[src/rtl/usb_phy_tx.sv]
// usb_phy_tx -- USB full-speed transmit line encoder.
//
// Turns a stream of packet bytes into driven USB line states: SYNC
// (NRZI of 0x80), NRZI-encoded data sent LSB first with bit stuffing after
// six consecutive ones, then an SE0,SE0,J end-of-packet.  Each line bit is
// held for CLK_DIV clock cycles.
//
// Parameters:
//   CLK_DIV   clock cycles per line bit time (2..16); 4 gives 12 Mb/s from 48 MHz
//
// Ports:
//   clk       single clock, all flops on its rising edge
//   rst       synchronous active-high reset; aborts a packet with no EOP
//   tx_data   packet byte, sent LSB first
//   tx_valid  byte available; starts a packet in IDLE, ends it when low
//             at a byte request
//   tx_ready  one-cycle pulse at a byte request; tx_data taken if tx_valid
//   tx_line   driven line state: SE0=00, J=01, K=10
//   tx_oe     line driver enable
//   tx_busy   high from the first SYNC bit to the end of the EOP J bit
//   tx_abort  (only with USB_PHY_TX_ABORT_EN) force a stuff error, then EOP
//
// Optional feature: define USB_PHY_TX_ABORT_EN to add tx_abort and the
// abort sequence (7 bit times without transitions followed by EOP).

module usb_phy_tx #(
  parameter int CLK_DIV = 4
) (
  input  logic       clk,
  input  logic       rst,
  input  logic [7:0] tx_data,
  input  logic       tx_valid,
`ifdef USB_PHY_TX_ABORT_EN
  input  logic       tx_abort,
`endif
  output logic       tx_ready,
  output logic [1:0] tx_line,
  output logic       tx_oe,
  output logic       tx_busy
);

  localparam int DIV_W = $clog2(CLK_DIV);
  localparam logic [DIV_W-1:0] DIV_LAST = DIV_W'(CLK_DIV - 1);

  localparam logic [1:0] ST_IDLE = 2'd0;
  localparam logic [1:0] ST_SYNC = 2'd1;
  localparam logic [1:0] ST_DATA = 2'd2;
  localparam logic [1:0] ST_EOP  = 2'd3;

  localparam logic [1:0] LINE_SE0 = 2'b00;
  localparam logic [1:0] LINE_J   = 2'b01;
  localparam logic [1:0] LINE_K   = 2'b10;

  localparam logic [2:0] USB_STUFF_BITS_N = 3'd6;

  logic [1:0]       state_q, state_d;
  logic [DIV_W-1:0] div_q, div_d;
  logic [2:0]       bit_cnt_q, bit_cnt_d;
  logic [2:0]       ones_q, ones_d;
  logic [7:0]       shift_q, shift_d;
  logic [1:0]       line_q, line_d;
  logic             oe_q, oe_d;
  logic             busy_q, busy_d;
`ifdef USB_PHY_TX_ABORT_EN
  logic             abort_pend_q, abort_pend_d;
  logic             abort_act_q, abort_act_d;
`endif

  logic strobe;
  logic send_en;
  logic send_val;

  function automatic logic [1:0] nrzi_toggle(input logic [1:0] s);
    return (s == LINE_J) ? LINE_K : LINE_J;
  endfunction

  // bit_cnt_q indexes the bit currently on the line (SYNC/DATA), the EOP
  // bit, or the hold bit during an abort.  shift_q[0] is always the bit
  // currently on the line, so the next one is shift_q[1].  A stuffed bit
  // does not advance bit_cnt_q or shift_q, which is what makes the byte
  // request slip by one bit time.
  always_comb begin
    state_d   = state_q;
    div_d     = div_q;
    bit_cnt_d = bit_cnt_q;
    ones_d    = ones_q;
    shift_d   = shift_q;
    line_d    = line_q;
    oe_d      = oe_q;
    busy_d    = busy_q;
    tx_ready  = 1'b0;
    send_en   = 1'b0;
    send_val  = 1'b0;
`ifdef USB_PHY_TX_ABORT_EN
    abort_pend_d = abort_pend_q;
    abort_act_d  = abort_act_q;
`endif
    strobe = (state_q != ST_IDLE) && (div_q == DIV_LAST);

    case (state_q)
      ST_IDLE: begin
        div_d     = '0;
        bit_cnt_d = 3'd0;
        ones_d    = 3'd0;
        line_d    = LINE_J;
        oe_d      = 1'b0;
        busy_d    = 1'b0;
`ifdef USB_PHY_TX_ABORT_EN
        abort_pend_d = 1'b0;
        abort_act_d  = 1'b0;
`endif
        if (tx_valid) begin
          // First SYNC bit is a 0, so J toggles to K right away.
          state_d = ST_SYNC;
          shift_d = 8'h80;
          line_d  = LINE_K;
          oe_d    = 1'b1;
          busy_d  = 1'b1;
        end
      end

      ST_SYNC, ST_DATA: begin
        div_d = strobe ? '0 : div_q + DIV_W'(1);
`ifdef USB_PHY_TX_ABORT_EN
        if (!strobe && tx_abort && !abort_act_q) begin
          abort_pend_d = 1'b1;
        end
        if (strobe && abort_act_q) begin
          // Line is held for 7 bit slots, then EOP starts.
          if (bit_cnt_q == 3'd6) begin
            state_d     = ST_EOP;
            line_d      = LINE_SE0;
            bit_cnt_d   = 3'd0;
            abort_act_d = 1'b0;
          end else begin
            bit_cnt_d = bit_cnt_q + 3'd1;
          end
        end else if (strobe && (abort_pend_q || tx_abort)) begin
          state_d      = ST_DATA;
          abort_pend_d = 1'b0;
          abort_act_d  = 1'b1;
          bit_cnt_d    = 3'd0;
        end else if (strobe) begin
`else
        if (strobe) begin
`endif
          if (ones_q == USB_STUFF_BITS_N) begin
            line_d = nrzi_toggle(line_q);
            ones_d = 3'd0;
          end else if (bit_cnt_q == 3'd7) begin
            tx_ready = 1'b1;
            if (tx_valid) begin
              state_d   = ST_DATA;
              shift_d   = tx_data;
              bit_cnt_d = 3'd0;
              send_en   = 1'b1;
              send_val  = tx_data[0];
            end else begin
              state_d   = ST_EOP;
              line_d    = LINE_SE0;
              bit_cnt_d = 3'd0;
              ones_d    = 3'd0;
            end
          end else begin
            shift_d   = {1'b0, shift_q[7:1]};
            bit_cnt_d = bit_cnt_q + 3'd1;
            send_en   = 1'b1;
            send_val  = shift_q[1];
          end
        end
      end

      ST_EOP: begin
        div_d = strobe ? '0 : div_q + DIV_W'(1);
        if (strobe) begin
          if (bit_cnt_q == 3'd2) begin
            state_d   = ST_IDLE;
            div_d     = '0;
            bit_cnt_d = 3'd0;
            line_d    = LINE_J;
            oe_d      = 1'b0;
            busy_d    = 1'b0;
          end else begin
            bit_cnt_d = bit_cnt_q + 3'd1;
            line_d    = (bit_cnt_q == 3'd1) ? LINE_J : LINE_SE0;
          end
        end
      end

      default: begin
        state_d = ST_IDLE;
      end
    endcase

    // NRZI: a 0 toggles J<->K, a 1 holds the line and extends the ones run.
    if (send_en) begin
      line_d = send_val ? line_q : nrzi_toggle(line_q);
      ones_d = send_val ? ones_q + 3'd1 : 3'd0;
    end
  end

  always_ff @(posedge clk) begin
    if (rst) begin
      state_q   <= ST_IDLE;
      div_q     <= '0;
      bit_cnt_q <= 3'd0;
      ones_q    <= 3'd0;
      shift_q   <= 8'h00;
      line_q    <= LINE_J;
      oe_q      <= 1'b0;
      busy_q    <= 1'b0;
`ifdef USB_PHY_TX_ABORT_EN
      abort_pend_q <= 1'b0;
      abort_act_q  <= 1'b0;
`endif
    end else begin
      state_q   <= state_d;
      div_q     <= div_d;
      bit_cnt_q <= bit_cnt_d;
      ones_q    <= ones_d;
      shift_q   <= shift_d;
      line_q    <= line_d;
      oe_q      <= oe_d;
      busy_q    <= busy_d;
`ifdef USB_PHY_TX_ABORT_EN
      abort_pend_q <= abort_pend_d;
      abort_act_q  <= abort_act_d;
`endif
    end
  end

  assign tx_line = line_q;
  assign tx_oe   = oe_q;
  assign tx_busy = busy_q;

endmodule

[config.mk]
export PLATFORM = asap7
export DESIGN_NAME = usb_phy_tx
export DESIGN_NICKNAME = d
export VERILOG_FILES = /design/src/rtl/usb_phy_tx.sv
export SDC_FILE = /design/constraint.sdc
export NUM_CORES = 1
export LEC_CHECK = 0
export BUFFER_PORTS_ARGS = -buffer_cell BUFx2_ASAP7_75t_R
export CAP_MARGIN = 20
export CORE_MARGIN = 1
export CORE_UTILIZATION = 60
export CORNER = TC
export DETAILED_ROUTE_END_ITERATION = 10
export GPL_ROUTABILITY_DRIVEN = 1
export HOLD_SLACK_MARGIN = 15.0
export PLACE_DENSITY = 0.84
export SLEW_MARGIN = 30
export SYNTH_ARGS = -nofsm -noshare
export SYNTH_HDL_FRONTEND = slang
export SYNTH_SLANG_ARGS = --single-unit
[constraint.sdc]
# times in ps, capacitances in fF
create_clock -name clk -period 810 [get_ports clk]
set_clock_uncertainty 20 [all_clocks]
set_input_delay 121.5 -clock clk [delete_from_list [all_inputs] [get_ports clk]]
set_output_delay 121.5 -clock clk [all_outputs]
set_load 10 [all_outputs]
# Word level (Yosys, flattened, before mapping)
# Index checks and enable logic that the tools add are counted.
# op_classes
n_eq_ne	21
add_sub_neg	3
n_mux	60
reduce_logical	13
# ops
op	n
$mux 8	5
$mux 2	18
$mux 3	11
$mux 1	19
$pmux 2 s3	3
$pmux 8 s2	1
$ne 2x2->1 const B	7
$reduce_and 5->1	2
$ne 3x3->1 const B	3
$pmux 3 s3	1
$ne 4x4->1 const B	2
$add 3x1->3 const B	2
$eq 2x2->1 const B	3
$eq 3x3->1 const B	2
$pmux 3 s2	1
$reduce_and 3->1	2
$reduce_and 6->1	1
$reduce_bool 2->1	3
$eq 2x1->1 const B	2
$reduce_and 4->1	1
$eq 3x1->1 const B	1
$eq 3x2->1 const B	1
$reduce_bool 3->1	1
$add 2x1->2 const B	1
4 further kinds	4
# totals
input_bits	11
reg_bits	21
output_inout_bits	5
elab_cells	104

# Depth between registers and ports, before layout
# Gate-level depths: netlist (run 1).
# logic_depth
depth_word	7
depth_mapped	7

# Worst setup path before layout (run 1)
# OpenSTA, ideal clock, no wires.
# synth_path
kind	flip-flop to output port
from	reg state_q[0]
to	out tx_ready
setup_slack_ps	480.5
path_buffers	1
arrival_time_ps	188.0
stages_incl_launch_ff	5
path_cell_list	DFFHQNx1 -> BUFx6f -> XOR2x2 -> OA211x2 -> AND2x2
# synth_via
elab_chain_cells	4
word_cells_on_any_way	7
# synth_lines
item	line_no	text
start, declared	56	logic [1:0] state_q, state_d;
start signal, assigned	217	state_q <= state_d;
$reduce_bool 2->1	98	strobe = (state_q != ST_IDLE) && (div_q == DIV_LAST);
$logic_and 1x1->1	98	
$mux 1	145	if (strobe) begin
$mux 1 (*)	100	case (state_q)
end, declared	36	output logic tx_ready,
# Mark *: on every way between the ends. The rest lies on a longest branch, timed or not.

# Worst setup path after layout (run 1)
# layout_path
from	reg state_q[1]
to	out tx_ready
# The elaborated chain is that of the path after synthesis.

==> key figures, run 1 <==
Pwr
  – Internal: 0.0625 mW
  – Net Sw Frac: 0.390
  – Gate power share: 0.438
  – Seq pwr share: 0.426
  – Clk pwr share: 0.136
  – P per Cell Area: 5320 mW/mm2
  – Sw Pwr: 0.0400 mW
  – VDD IR-drop max: 2410 uV
  – LEAKAGE: 15.9 nW

Timing
  – Max-slew headroom: 0.604
  – Final setup viols: 0
  – Hold Vio Cnt, Final: 0
  – Worst Setup Slack, final: 372 ps
  – RSZ-0062 raised after global routing: false
  – Tightest Pin Transition: 127 ps
  – Final Max Slew Viols: 0
  – Fin crit period: 438 ps
  – Highest clock rate: 2290 MHz
  – Final period util: 0.540
  – TNS Setup: 0 ps

Drt
  – Vias/cell: 6.64
  – Final wirelength: 294 um
  – Routed Antenna Nets: 0
  – Post-route DRC violation count: 0
  – Detailed Route Iter0 Violations: 33
  – 1st-pass router iterations: 2
  – Routed len/inst: 1.55 um
  – Via count: 1261

Critical path
  – CP Class: reg2out
  – Crit path from: state_q[1]
  – Crit path max-delay family: flip-flops
  – CP required: 669 ps
  – Setup slack, reg-to-reg: 487 ps
  – CP Depth: 4
  – Slowest stage delay, CP: 92 ps
  – Worst Reg-to-Reg Cells: 5
  – RR Startpoint: bit_cnt_q[1]
  – CP Capture Point: tx_ready
  – CP bufs+invs: 1
  – Setup crit end kind: primary output
  – CP cell instances: XOR2x2, OA211x2, AND2x2, BUFx2
  – RR Endpoint: tx_line[1]
  – Worst EP arrival: 296 ps
  – CP max-delay cell: DFFHQNx1
  – Critical Path Source Type: flip-flop
  – CP max FO: 10

Global route
  – GR Overflow Total: 0
  – Largest net degree at the start of global routing: 20
  – GRT Util Overall: 0.0737
  – Vias in the first global route: 1199
  – First-pass GRT wire length: 503 um

Logic synthesis
  – Top cell type's share of synthesized area: 0.334
  – Mapped Avg Cell Area: 0.125 um2
  – Synthesized cell area: 17.5 um2
  – Distinct cells, synth: 24
  – Synth Register Bits: 20
  – Ys Warns: 1
  – Register area share after synthesis: 0.334
  – Area leader, netlist: DFFHQNx1
  – Top post-synthesis cells by area: DFFHQNx1 (33%), OA211x2 (13%), NAND2x1 (8.5%)
  – Synth Instances: 140
  – Syn nets: 151

Clocking
  – Sink Count: 20
  – CTS tree: done
  – Post_cts resized: 0
  – Hold buffer count at CTS: 0
  – Num CTS Buffers: 3
  – H-tree depth reported by CTS: 1
  – Post-CTS setup buffers: 0
  – Clock transition at path regs: 38 ps
  – Worst skew pair latency: 49 ps
  – Clk root buf: BUFx2
  – Clk buf depth: 2

Floorplanning
  – Die area: 54.7 um2
  – Core area: 27.4 um2
  – Initial Util: 0.637
  – Die Wd: 7.40 um
  – Core Rows: 19
  – I/O Pins: 16
  – Die Y: 7.40 um

Run status
  – Status: finished, final reports clean

Final layout
  – Total inserted antenna cells: 0
  – Area growth from synthesis to layout: 10.1%
  – Number of nets in the layout: 164
  – Post-Layout Cell Count: 190
  – Proportion of layout cells with a drive suffix above 1: 0.414
  – Most frequent cells in the layout: OA211x2 (20), DFFHQNx1 (20), BUFx2 (18)
  – Final Util: 0.702

Place
  – DP Worst Slack: 431 ps
  – Post-DP HPWL: 224 um
  – Placed Cells: 186
  – RD Place Congestion: 0.495
  – I/O Buffers: 15

Run
  – Max_cap viols: 0

Worst hold path
  – Worst Hold Class: reg2reg
-- area by class of cell --
type	count	area, um2
inverters	12	0.525
well taps	38	1.11
clock inverters	1	0.0729
fillers	152	8.18
multi-input cells	101	10.4
clock buffers	3	0.219
flip-flops and latches	20	5.83
repair buffers	15	1.09
-- metrics by stage --
| stage | hold slack [ps] | power, mW | area [um2] |
|---|---|---|---|
| 6_report | 46.9 | 0.102 | 19.2 |
| 5_1_grt | 50.8 | 0.106 | 19.2 |
| 4_1_cts | 47.6 | 0.103 | 19.2 |
| 3_5_place_dp | 48.2 | 0.0897 | 19.0 |
| 3_3_place_gp | 45.6 | 0.0889 | 19.0 |
| 2_1_floorplan | 44.3 | 0.0859 | 17.5 |
-- worst register-to-register path: stages (launching register included) --
cell and delay [ps]:
DFFHQNx1 74, OR3x1 79, AO21x1 40, OA211x2 47, OR4x1 43, AOI21x1 12
-- state kept, by name, indices dropped and copies added, names as in the netlist --
signal and flops:
bit_cnt_q 3, div_q 2, ones_q 3, shift_q 7, state_q 2, tx_busy 1
tx_line 2
-- synthesized netlist by cell type (all sizes together) --
cell type  number
AO21            6
INV            12
OR2             4
DFFHQN         20
NOR2            7
MAJ             1
AND3            3
XOR2            2
BUF             7
AOI211          1
XNOR2           2
AO32            2
OA211          20
OA21            8
OR5             1
OR3             7
AND4            1
AOI21           2
OR4             3
AO221           1
NAND2          17
OAI21           6
AND2            7
-- how the worst min path moves through the flow --
stage,startpoint,endpoint,cells past startpoint
CTS,tx_busy,tx_busy,3
global route,tx_busy,tx_busy,3
finish,tx_busy,tx_busy,3
global placement,tx_busy,tx_busy,3
floorplan,div_q[1],div_q[1],1
detailed placement,div_q[1],div_q[1],1
-- per-layer routing --
metal	wire length, um	track usage	vias to the layer above
M1	-	-	519
M2	118	0.169	654
M3	136	0.143	78
M4	32	0.0319	10
M5	7	0.0171	0
M6	0	0	0
M7	0	0	-
-- power groups by stage --
stage,combinational (mW),clock (mW),sequential [mW]
after floorplan,0.0434,0,0.0425
after global placement,0.0441,0,0.0448
after detailed placement,0.0448,0,0.0450
after CTS,0.0449,0.0141,0.0436
after global routing,0.0467,0.0149,0.0441
final,0.0449,0.0139,0.0436
-- logic make-up after synthesis --
group | Yosys count | synth area share
compound gates | 46 | 0.295
simple gates | 50 | 0.255
buf+inv | 19 | 0.0717
xor+xnor | 4 | 0.0367
flops | 20 | 0.334
fa+ha+maj | 1 | 0.00751
(Power assumes the default switching activity.)
==> run 2, diff against run 1 <==
ABC_AREA = 1   (was not set)
CORE_UTILIZATION = 53   (was 60)
PLACE_DENSITY = 0.78   (was 0.84)
clock period = 356 ps   (was 810 ps; I/O delays follow)
==> run 2 against run 1 <==
Effect of this change:
- synthesized cell count increased by 19%
- final cell count rose by 17%
- register-to-register slack worse by 430 ps
- critical path type unchanged
==> key figures, run 2 <==
Critical path
  – CP Class: reg2out (unchanged)
  – Setup crit end kind: primary output (unchanged)
  – Worst EP arrival: 270 ps (was 296 ps)
  – RR Endpoint: shift_q[7] (was tx_line[1])
  – Setup slack, reg-to-reg: 60 ps (was 487 ps)
  – Critical Path Source Type: flip-flop (unchanged)
  – Worst Reg-to-Reg Cells: 7 (was 5)
  – CP max FO: 20 (was 10)
  – CP required: 283 ps (was 669 ps)
  – RR Startpoint: state_q[1] (was bit_cnt_q[1])

Timing
  – Fin crit period: 344 ps
  – Final period util: 0.966
  – RSZ-0062 raised after global routing: false (unchanged)
  – Hold Vio Cnt, Final: 0 (unchanged)
  – Tightest Pin Transition: 134 ps (was 127 ps)
  – Max-slew headroom: 0.581 (was 0.604)
  – Final Max Slew Viols: 0 (unchanged)
  – Final setup viols: 0 (unchanged)
  – TNS Setup: 0 ps (unchanged)
  – Highest clock rate: 2910 MHz

Drt
  – Post-route DRC violation count: 0 (unchanged)
  – 1st-pass router iterations: 2 (unchanged)
  – Routed len/inst: 1.40 um (was 1.55 um)
  – Final wirelength: 313 um (was 294 um)
  – Via count: 1323 (was 1261)
  – Vias/cell: 5.93 (was 6.64)
  – M2 Wirelength: 122 um (was 118 um)
  – Routed Antenna Nets: 0 (unchanged)
  – Detailed Route Iter0 Violations: 26 (was 33)
  – M4 wire length: 19 um (was 32 um)
  – M3 WL: 155 um (was 136 um)

Final layout
  – Biggest regs: shift_q (7), bit_cnt_q (3), ones_q (3) (unchanged)
  – Largest register by flop count: shift_q (unchanged)
  – Fillers: 214 (was 152)
  – Commonest non-fill, non-tap cell in the layout: NOR2x1
  – Number of nets in the layout: 192 (was 164)
  – Post-Layout Cell Count: 223 (was 190)
  – Proportion of layout cells with a drive suffix above 1: 0.268 (was 0.414)
  – Flip-flop count of the largest register after layout: 7 (unchanged)
  – Area growth from synthesis to layout: 9.34% (was 10.1%)
  – FF/Latch Area: 5.85 um2 (was 5.83 um2)
  – Total inserted antenna cells: 0 (unchanged)
  – Most frequent cells in the layout: NOR2x1 (23), INVx1 (20), DFFHQNx1 (19), BUFx2 (19), NAND2x1 (18) (was OA211x2 (20), DFFHQNx1 (20), BUFx2 (18))
  – Multi-input logic area: 12.2 um2 (was 10.4 um2)

Global route
  – GR Overflow Total: 0 (unchanged)
  – Vias in the first global route: 1326 (was 1199)
  – First-pass GRT wire length: 546 um (was 503 um)
  – GRT Util Overall: 0.0636 (was 0.0737)
  – Largest net degree at the start of global routing: 21 (was 20)

Place
  – RD Place Congestion: 0.472 (was 0.495)
  – Post-DP HPWL: 254 um (was 224 um)
  – I/O Buffers: 15 (unchanged)
  – Placed Cells: 219 (was 186)

Floorplanning
  – Core Rows: 22 (was 19)
  – Initial Util: 0.551 (was 0.637)
  – Die Y: 8.14 um (was 7.40 um)
  – I/O Pins: 16 (unchanged)
  – Core area: 36.2 um2 (was 27.4 um2)
  – Die Wd: 8.14 um (was 7.40 um)
  – Die area: 66.3 um2 (was 54.7 um2)

Pwr
  – P per Cell Area: 8760 mW/mm2 (was 5320 mW/mm2)
  – LEAKAGE: 17.6 nW (was 15.9 nW)
  – VDD IR-drop max: 2330 uV (was 2410 uV)

Logic synthesis
  – Mapped Avg Cell Area: 0.120 um2 (was 0.125 um2)
  – Area leader, netlist: DFFHQNx1 (unchanged)
  – Most common cell in the synthesized netlist: NOR2x1
  – Syn nets: 178 (was 151)
  – Synth Instances: 167 (was 140)
  – Post-synth top cells: NOR2x1 (23), DFFHQNx1 (20), INVx1 (20) (was DFFHQNx1 (20), OA211x2 (20), NAND2x1 (17))
  – Share of synthesized registers carrying an async set or reset: 0 (unchanged)
  – Synthesized cell area: 20.0 um2 (was 17.5 um2)
  – Ys Warns: 1 (unchanged)
  – Ys flop type: DFFHQNx1 (unchanged)
  – Top post-synthesis cells by area: DFFHQNx1 (29%), NOR2x1 (10%), OAI21x1 (8.8%) (was DFFHQNx1 (33%), OA211x2 (13%), NAND2x1 (8.5%))
  – Top cell type's share of synthesized area: 0.292 (was 0.334)
  – Register area share after synthesis: 0.292 (was 0.334)
  – Distinct cells, synth: 24 (unchanged)
  – Synth Register Bits: 20 (unchanged)

Clocking
  – Clock transition at path regs: 33 ps (was 38 ps)
  – Sink Count: 20 (unchanged)
  – Clk buf depth: 2 (unchanged)
  – Num CTS Buffers: 3 (unchanged)
  – Clk root buf: BUFx2 (unchanged)
  – CTS tree: done (unchanged)
  – H-tree depth reported by CTS: 1 (unchanged)
  – Post-CTS setup buffers: 0 (unchanged)
  – Worst skew pair latency: 46 ps (was 49 ps)

Worst hold path
  – Hold_sp: tx_data[2] (was tx_busy)
  – Worst Hold Class: in2reg (was reg2reg)
  – Hold Path Sink: shift_q[2] (was tx_busy)
  – Hold path cells: 4 (was 3)

Run
  – Max_cap viols: 0 (unchanged)

Run status
  – Status: finished, final reports clean (unchanged)
-- run 2: changes by cell type after synthesis, moves of 4 or more --
cell     previous run  this run
OA211x2            20         0
NOR2x1              7        23
OAI21x1             6        15
AOI21x1             2        10
INVx1              12        20
AO21x1              6        13
NOR2x2              0         7
AND2x2              7         1
BUFx3               0         4
OR3x1               7         3
-- run 2: final cells by class --
type	count	area share
inverter	23	0.0494
sequential	20	0.268
timing repair buffer	17	0.0574
clock buffer	3	0.0100
multi-input combinational	116	0.557
tap	44	0.0587
-- run 2: per-stage QoR --
| step | total power, mW | hold slack [ps] | setup WS (ps) | area, um2 | util |
|---|---|---|---|---|---|
| 2_1_floorplan | 0.161 | 39.2 | 89.7 | 20.0 | - |
| 3_3_place_gp | 0.165 | 41.2 | 64.9 | 21.5 | 0.595 |
| 3_5_place_dp | 0.166 | 41.9 | 57.6 | 21.5 | 0.595 |
| 4_1_cts | 0.193 | 20.8 | 0.960 | 21.8 | 0.603 |
| 5_1_grt | 0.198 | 18.7 | 0.774 | 21.9 | 0.603 |
| 6_report | 0.191 | 21.7 | 12.2 | 21.9 | 0.603 |
-- run 2: repair_timing --
action                                 in CTS  in global routing
setup endpoints to repair                   0                  1
endpoints found under the hold margin       6                  0
resized for setup                           0                  1
hold buffers                                1                  0
-- run 2: layer usage --
layer | vias to the layer above | global-route usage | share of wire
M7 | - | 0 | 0
M6 | 0 | 0 | 0
M5 | 0 | 0.0279 | 0.048
M4 | 17 | 0.0167 | 0.061
M3 | 45 | 0.130 | 0.50
M2 | 707 | 0.135 | 0.39
M1 | 554 | - | -
-- run 2: kinds of logic (layout without fill, tap and decap cells) --
group / Yosys count / in the layout / share of synthesized area
AND/OR/NAND/NOR: 65 / 65 / 0.325
flip-flops: 20 / 20 / 0.292
XOR/XNOR: 4 / 4 / 0.0321
AO/OA/AOI/OAI: 47 / 47 / 0.252
buffers and inverters: 31 / 43 / 0.0992
-- run 2: critical path, cell delays in order, from the launching register on --
cell	delay, ps
DFFHQNx2	77
NOR2x2	20
NAND2x2	15
BUFx3	42
NOR2x1	26
BUFx2	41
-- run 2: power by group --
part           internal [mW]  leakage [nW]  switching (mW)
Combinational         0.0279          12.8          0.0514
Clock                0.00884         0.205          0.0196
Sequential            0.0779          4.51         0.00570
-- run 2: worst max path at each step --
stage | to | slack (ps) | startpoint | cells after the start
detailed placement | tx_ready | 58 | bit_cnt_q[0] | 5
global placement | tx_ready | 65 | bit_cnt_q[0] | 5
global route | tx_ready | 0.8 | bit_cnt_q[0] | 5
floorplan | shift_q[4] | 90 | bit_cnt_q[0] | 9
CTS | tx_ready | 1 | bit_cnt_q[0] | 5
finish | tx_ready | 12 | bit_cnt_q[0] | 5
==> run 3, diff against run 2 <==
--- a/config.mk
+++ b/config.mk
@@ -13,2 +13,3 @@
 export CORNER = TC
+export CTS_CLUSTER_SIZE = 12
 export DETAILED_ROUTE_END_ITERATION = 10
--- a/constraint.sdc
+++ b/constraint.sdc
@@ -5,2 +5,2 @@
 set_output_delay 53.4 -clock clk [all_outputs]
-set_load 10 [all_outputs]
+set_load 1 [all_outputs]
==> run 3 against run 2 <==
Effect of this change:
- setup slack gained 0.37 ps
- first-iteration DRC count shrank 50%
- die area is the same
- fmax grew 0.11%
- final area grew 0.47%
- largest power group unchanged
- critical path type unchanged
- flip-flop and latch count is the same
==> key figures, run 3 (synthesized netlist as in run 2, its figures left out) <==
Global route
  – GR Overflow Total: 0 (unchanged)
  – First-pass GRT wire length: 520 um (was 546 um)
  – Largest net degree at the start of global routing: 21 (unchanged)
  – Vias in the first global route: 1246 (was 1326)
  – GRT Util Overall: 0.0608 (was 0.0636)

Final layout
  – Area growth from synthesis to layout: 9.85% (was 9.34%)
  – Total inserted antenna cells: 0 (unchanged)
  – Flip-flop count of the largest register after layout: 7 (unchanged)
  – Proportion of layout cells with a drive suffix above 1: 0.267 (was 0.268)
  – Commonest non-fill, non-tap cell in the layout: NOR2x1 (unchanged)
  – Most frequent cells in the layout: NOR2x1 (23), INVx1 (20), DFFHQNx1 (20) (was NOR2x1 (23), INVx1 (20), DFFHQNx1 (19), BUFx2 (19), NAND2x1 (18))
  – Number of nets in the layout: 192 (unchanged)
  – Largest register by flop count: shift_q (unchanged)
  – Biggest regs: shift_q (7), bit_cnt_q (3), ones_q (3) (unchanged)
  – Fillers: 207 (was 214)

Timing
  – Final setup viols: 0 (unchanged)
  – Worst Setup Slack, final: 12.6 ps (was 12.2 ps)
  – Hold slack: 20.3 ps (was 21.7 ps)
  – Fin crit period: 343 ps (was 344 ps)
  – Highest clock rate: 2910 MHz (about the same)
  – Tightest Pin Transition: 135 ps (was 134 ps)
  – Max-slew headroom: 0.579 (was 0.581)
  – RSZ-0062 raised after global routing: false (unchanged)
  – TNS Setup: 0 ps (unchanged)
  – Final period util: 0.965 (was 0.966)
  – Final Max Slew Viols: 0 (unchanged)
  – Hold Vio Cnt, Final: 0 (unchanged)

Run
  – Max_cap viols: 0 (unchanged)

Clocking
  – Clk buf depth: 2 (unchanged)
  – Worst skew pair latency: 47 ps (was 46 ps)
  – Hold buffer count at CTS: 1 (unchanged)
  – CTS tree: done (unchanged)
  – Clk root buf: BUFx2 (unchanged)
  – Num CTS Buffers: 3 (unchanged)
  – H-tree depth reported by CTS: 1 (unchanged)
  – Post-CTS setup buffers: 0 (unchanged)
  – Post_cts resized: 0 (unchanged)
  – Clock transition at path regs: 36 ps (was 33 ps)
  – Sink Count: 20 (unchanged)

Floorplanning
  – Die area: 66.3 um2 (unchanged)
  – Die Wd: 8.14 um (unchanged)
  – Die Y: 8.14 um (unchanged)
  – I/O Pins: 16 (unchanged)
  – Initial Util: 0.551 (unchanged)
  – Core area: 36.2 um2 (unchanged)
  – Core Rows: 22 (unchanged)

Critical path
  – Worst EP arrival: 270 ps (about the same)
  – Critical Path Source Type: flip-flop (unchanged)
  – CP Class: reg2out (unchanged)
  – Setup crit end kind: primary output (unchanged)
  – CP required: 283 ps (about the same)
  – CP max FO: 20 (unchanged)

Pwr
  – LEAKAGE: 17.6 nW (about the same)
  – P per Cell Area: 8660 mW/mm2 (was 8760 mW/mm2)
  – Tot Pwr: 0.190 mW (was 0.191 mW)
  – VDD IR-drop max: 2490 uV (was 2330 uV)

Drt
  – Via count: 1326 (was 1323)
  – Routed len/inst: 1.34 um (was 1.40 um)
  – M4 wire length: 21 um (was 19 um)
  – M2 Wirelength: 117 um (was 122 um)
  – Post-route DRC violation count: 0 (unchanged)
  – 1st-pass router iterations: 2 (unchanged)
  – M3 WL: 147 um (was 155 um)
  – Vias/cell: 5.92 (was 5.93)
  – Detailed Route Iter0 Violations: 13 (was 26)
  – Routed Antenna Nets: 0 (unchanged)
  – Final wirelength: 301 um (was 313 um)

Place
  – Post-DP HPWL: 242 um (was 254 um)
  – RD Place Congestion: 0.466 (was 0.472)
  – I/O Buffers: 15 (unchanged)
  – DP Worst Slack: 64.1 ps (was 57.6 ps)

Run status
  – Status: finished, final reports clean (unchanged)

Worst hold path
  – Worst Hold Class: in2reg (unchanged)
-- run 3: cell count changes in the layout (fill, tap and decap cells not counted) --
cell,previous run,this run
DFFHQNx2,1,0
DFFHQNx1,19,20
BUFx4f,0,1
-- run 3: area by class of cell --
class	count	area (um2)	area share
multi-input combinational	116	12.2	0.554
sequential	20	5.83	0.266
tap	44	1.28	0.0584
timing repair buffer	17	1.25	0.0571
inverter	23	1.08	0.0491
clock buffer	4	0.335	0.0153
-- run 3: per-stage QoR --
stage	utilization	cell area [um2]	cells
global placement	0.595	21.5	219
detailed placement	0.595	21.5	219
CTS	0.606	22.0	224
floorplan	-	20.0	167
global route	0.606	22.0	224
finish	0.606	22.0	224
-- run 3: metal layers --
metal	track usage	up-vias	share of wire
M3	0.117	51	0.49
M1	-	555	-
M5	0.0279	0	0.050
M6	0	0	0
M2	0.134	704	0.39
M7	0	-	0
M4	0.0186	16	0.070
-- run 3: path summary, 6_finish.rpt --
path	startpoint	to	slack, ps	cells past startpoint
worst min register to register	div_q[1]	div_q[1]	42	1
worst max-delay path	bit_cnt_q[0]	tx_ready	13	5
worst max register to register	state_q[1]	shift_q[7]	58	7
worst min-delay path	tx_data[6]	shift_q[6]	20	4
-- run 3: critical path: stages, from the launching register on --
cell	delay, ps
DFFHQNx1	83
NOR2x2	24
NAND2x2	16
BUFx3	44
NOR2x1	27
BUFx2	26
-- run 3: report_power, final --
part           leakage [nW]  total, mW  switching (mW)  internal (mW)
logic                  12.8     0.0718          0.0440         0.0278
registers              4.46     0.0835         0.00579         0.0777
clock network         0.341     0.0348          0.0210         0.0138
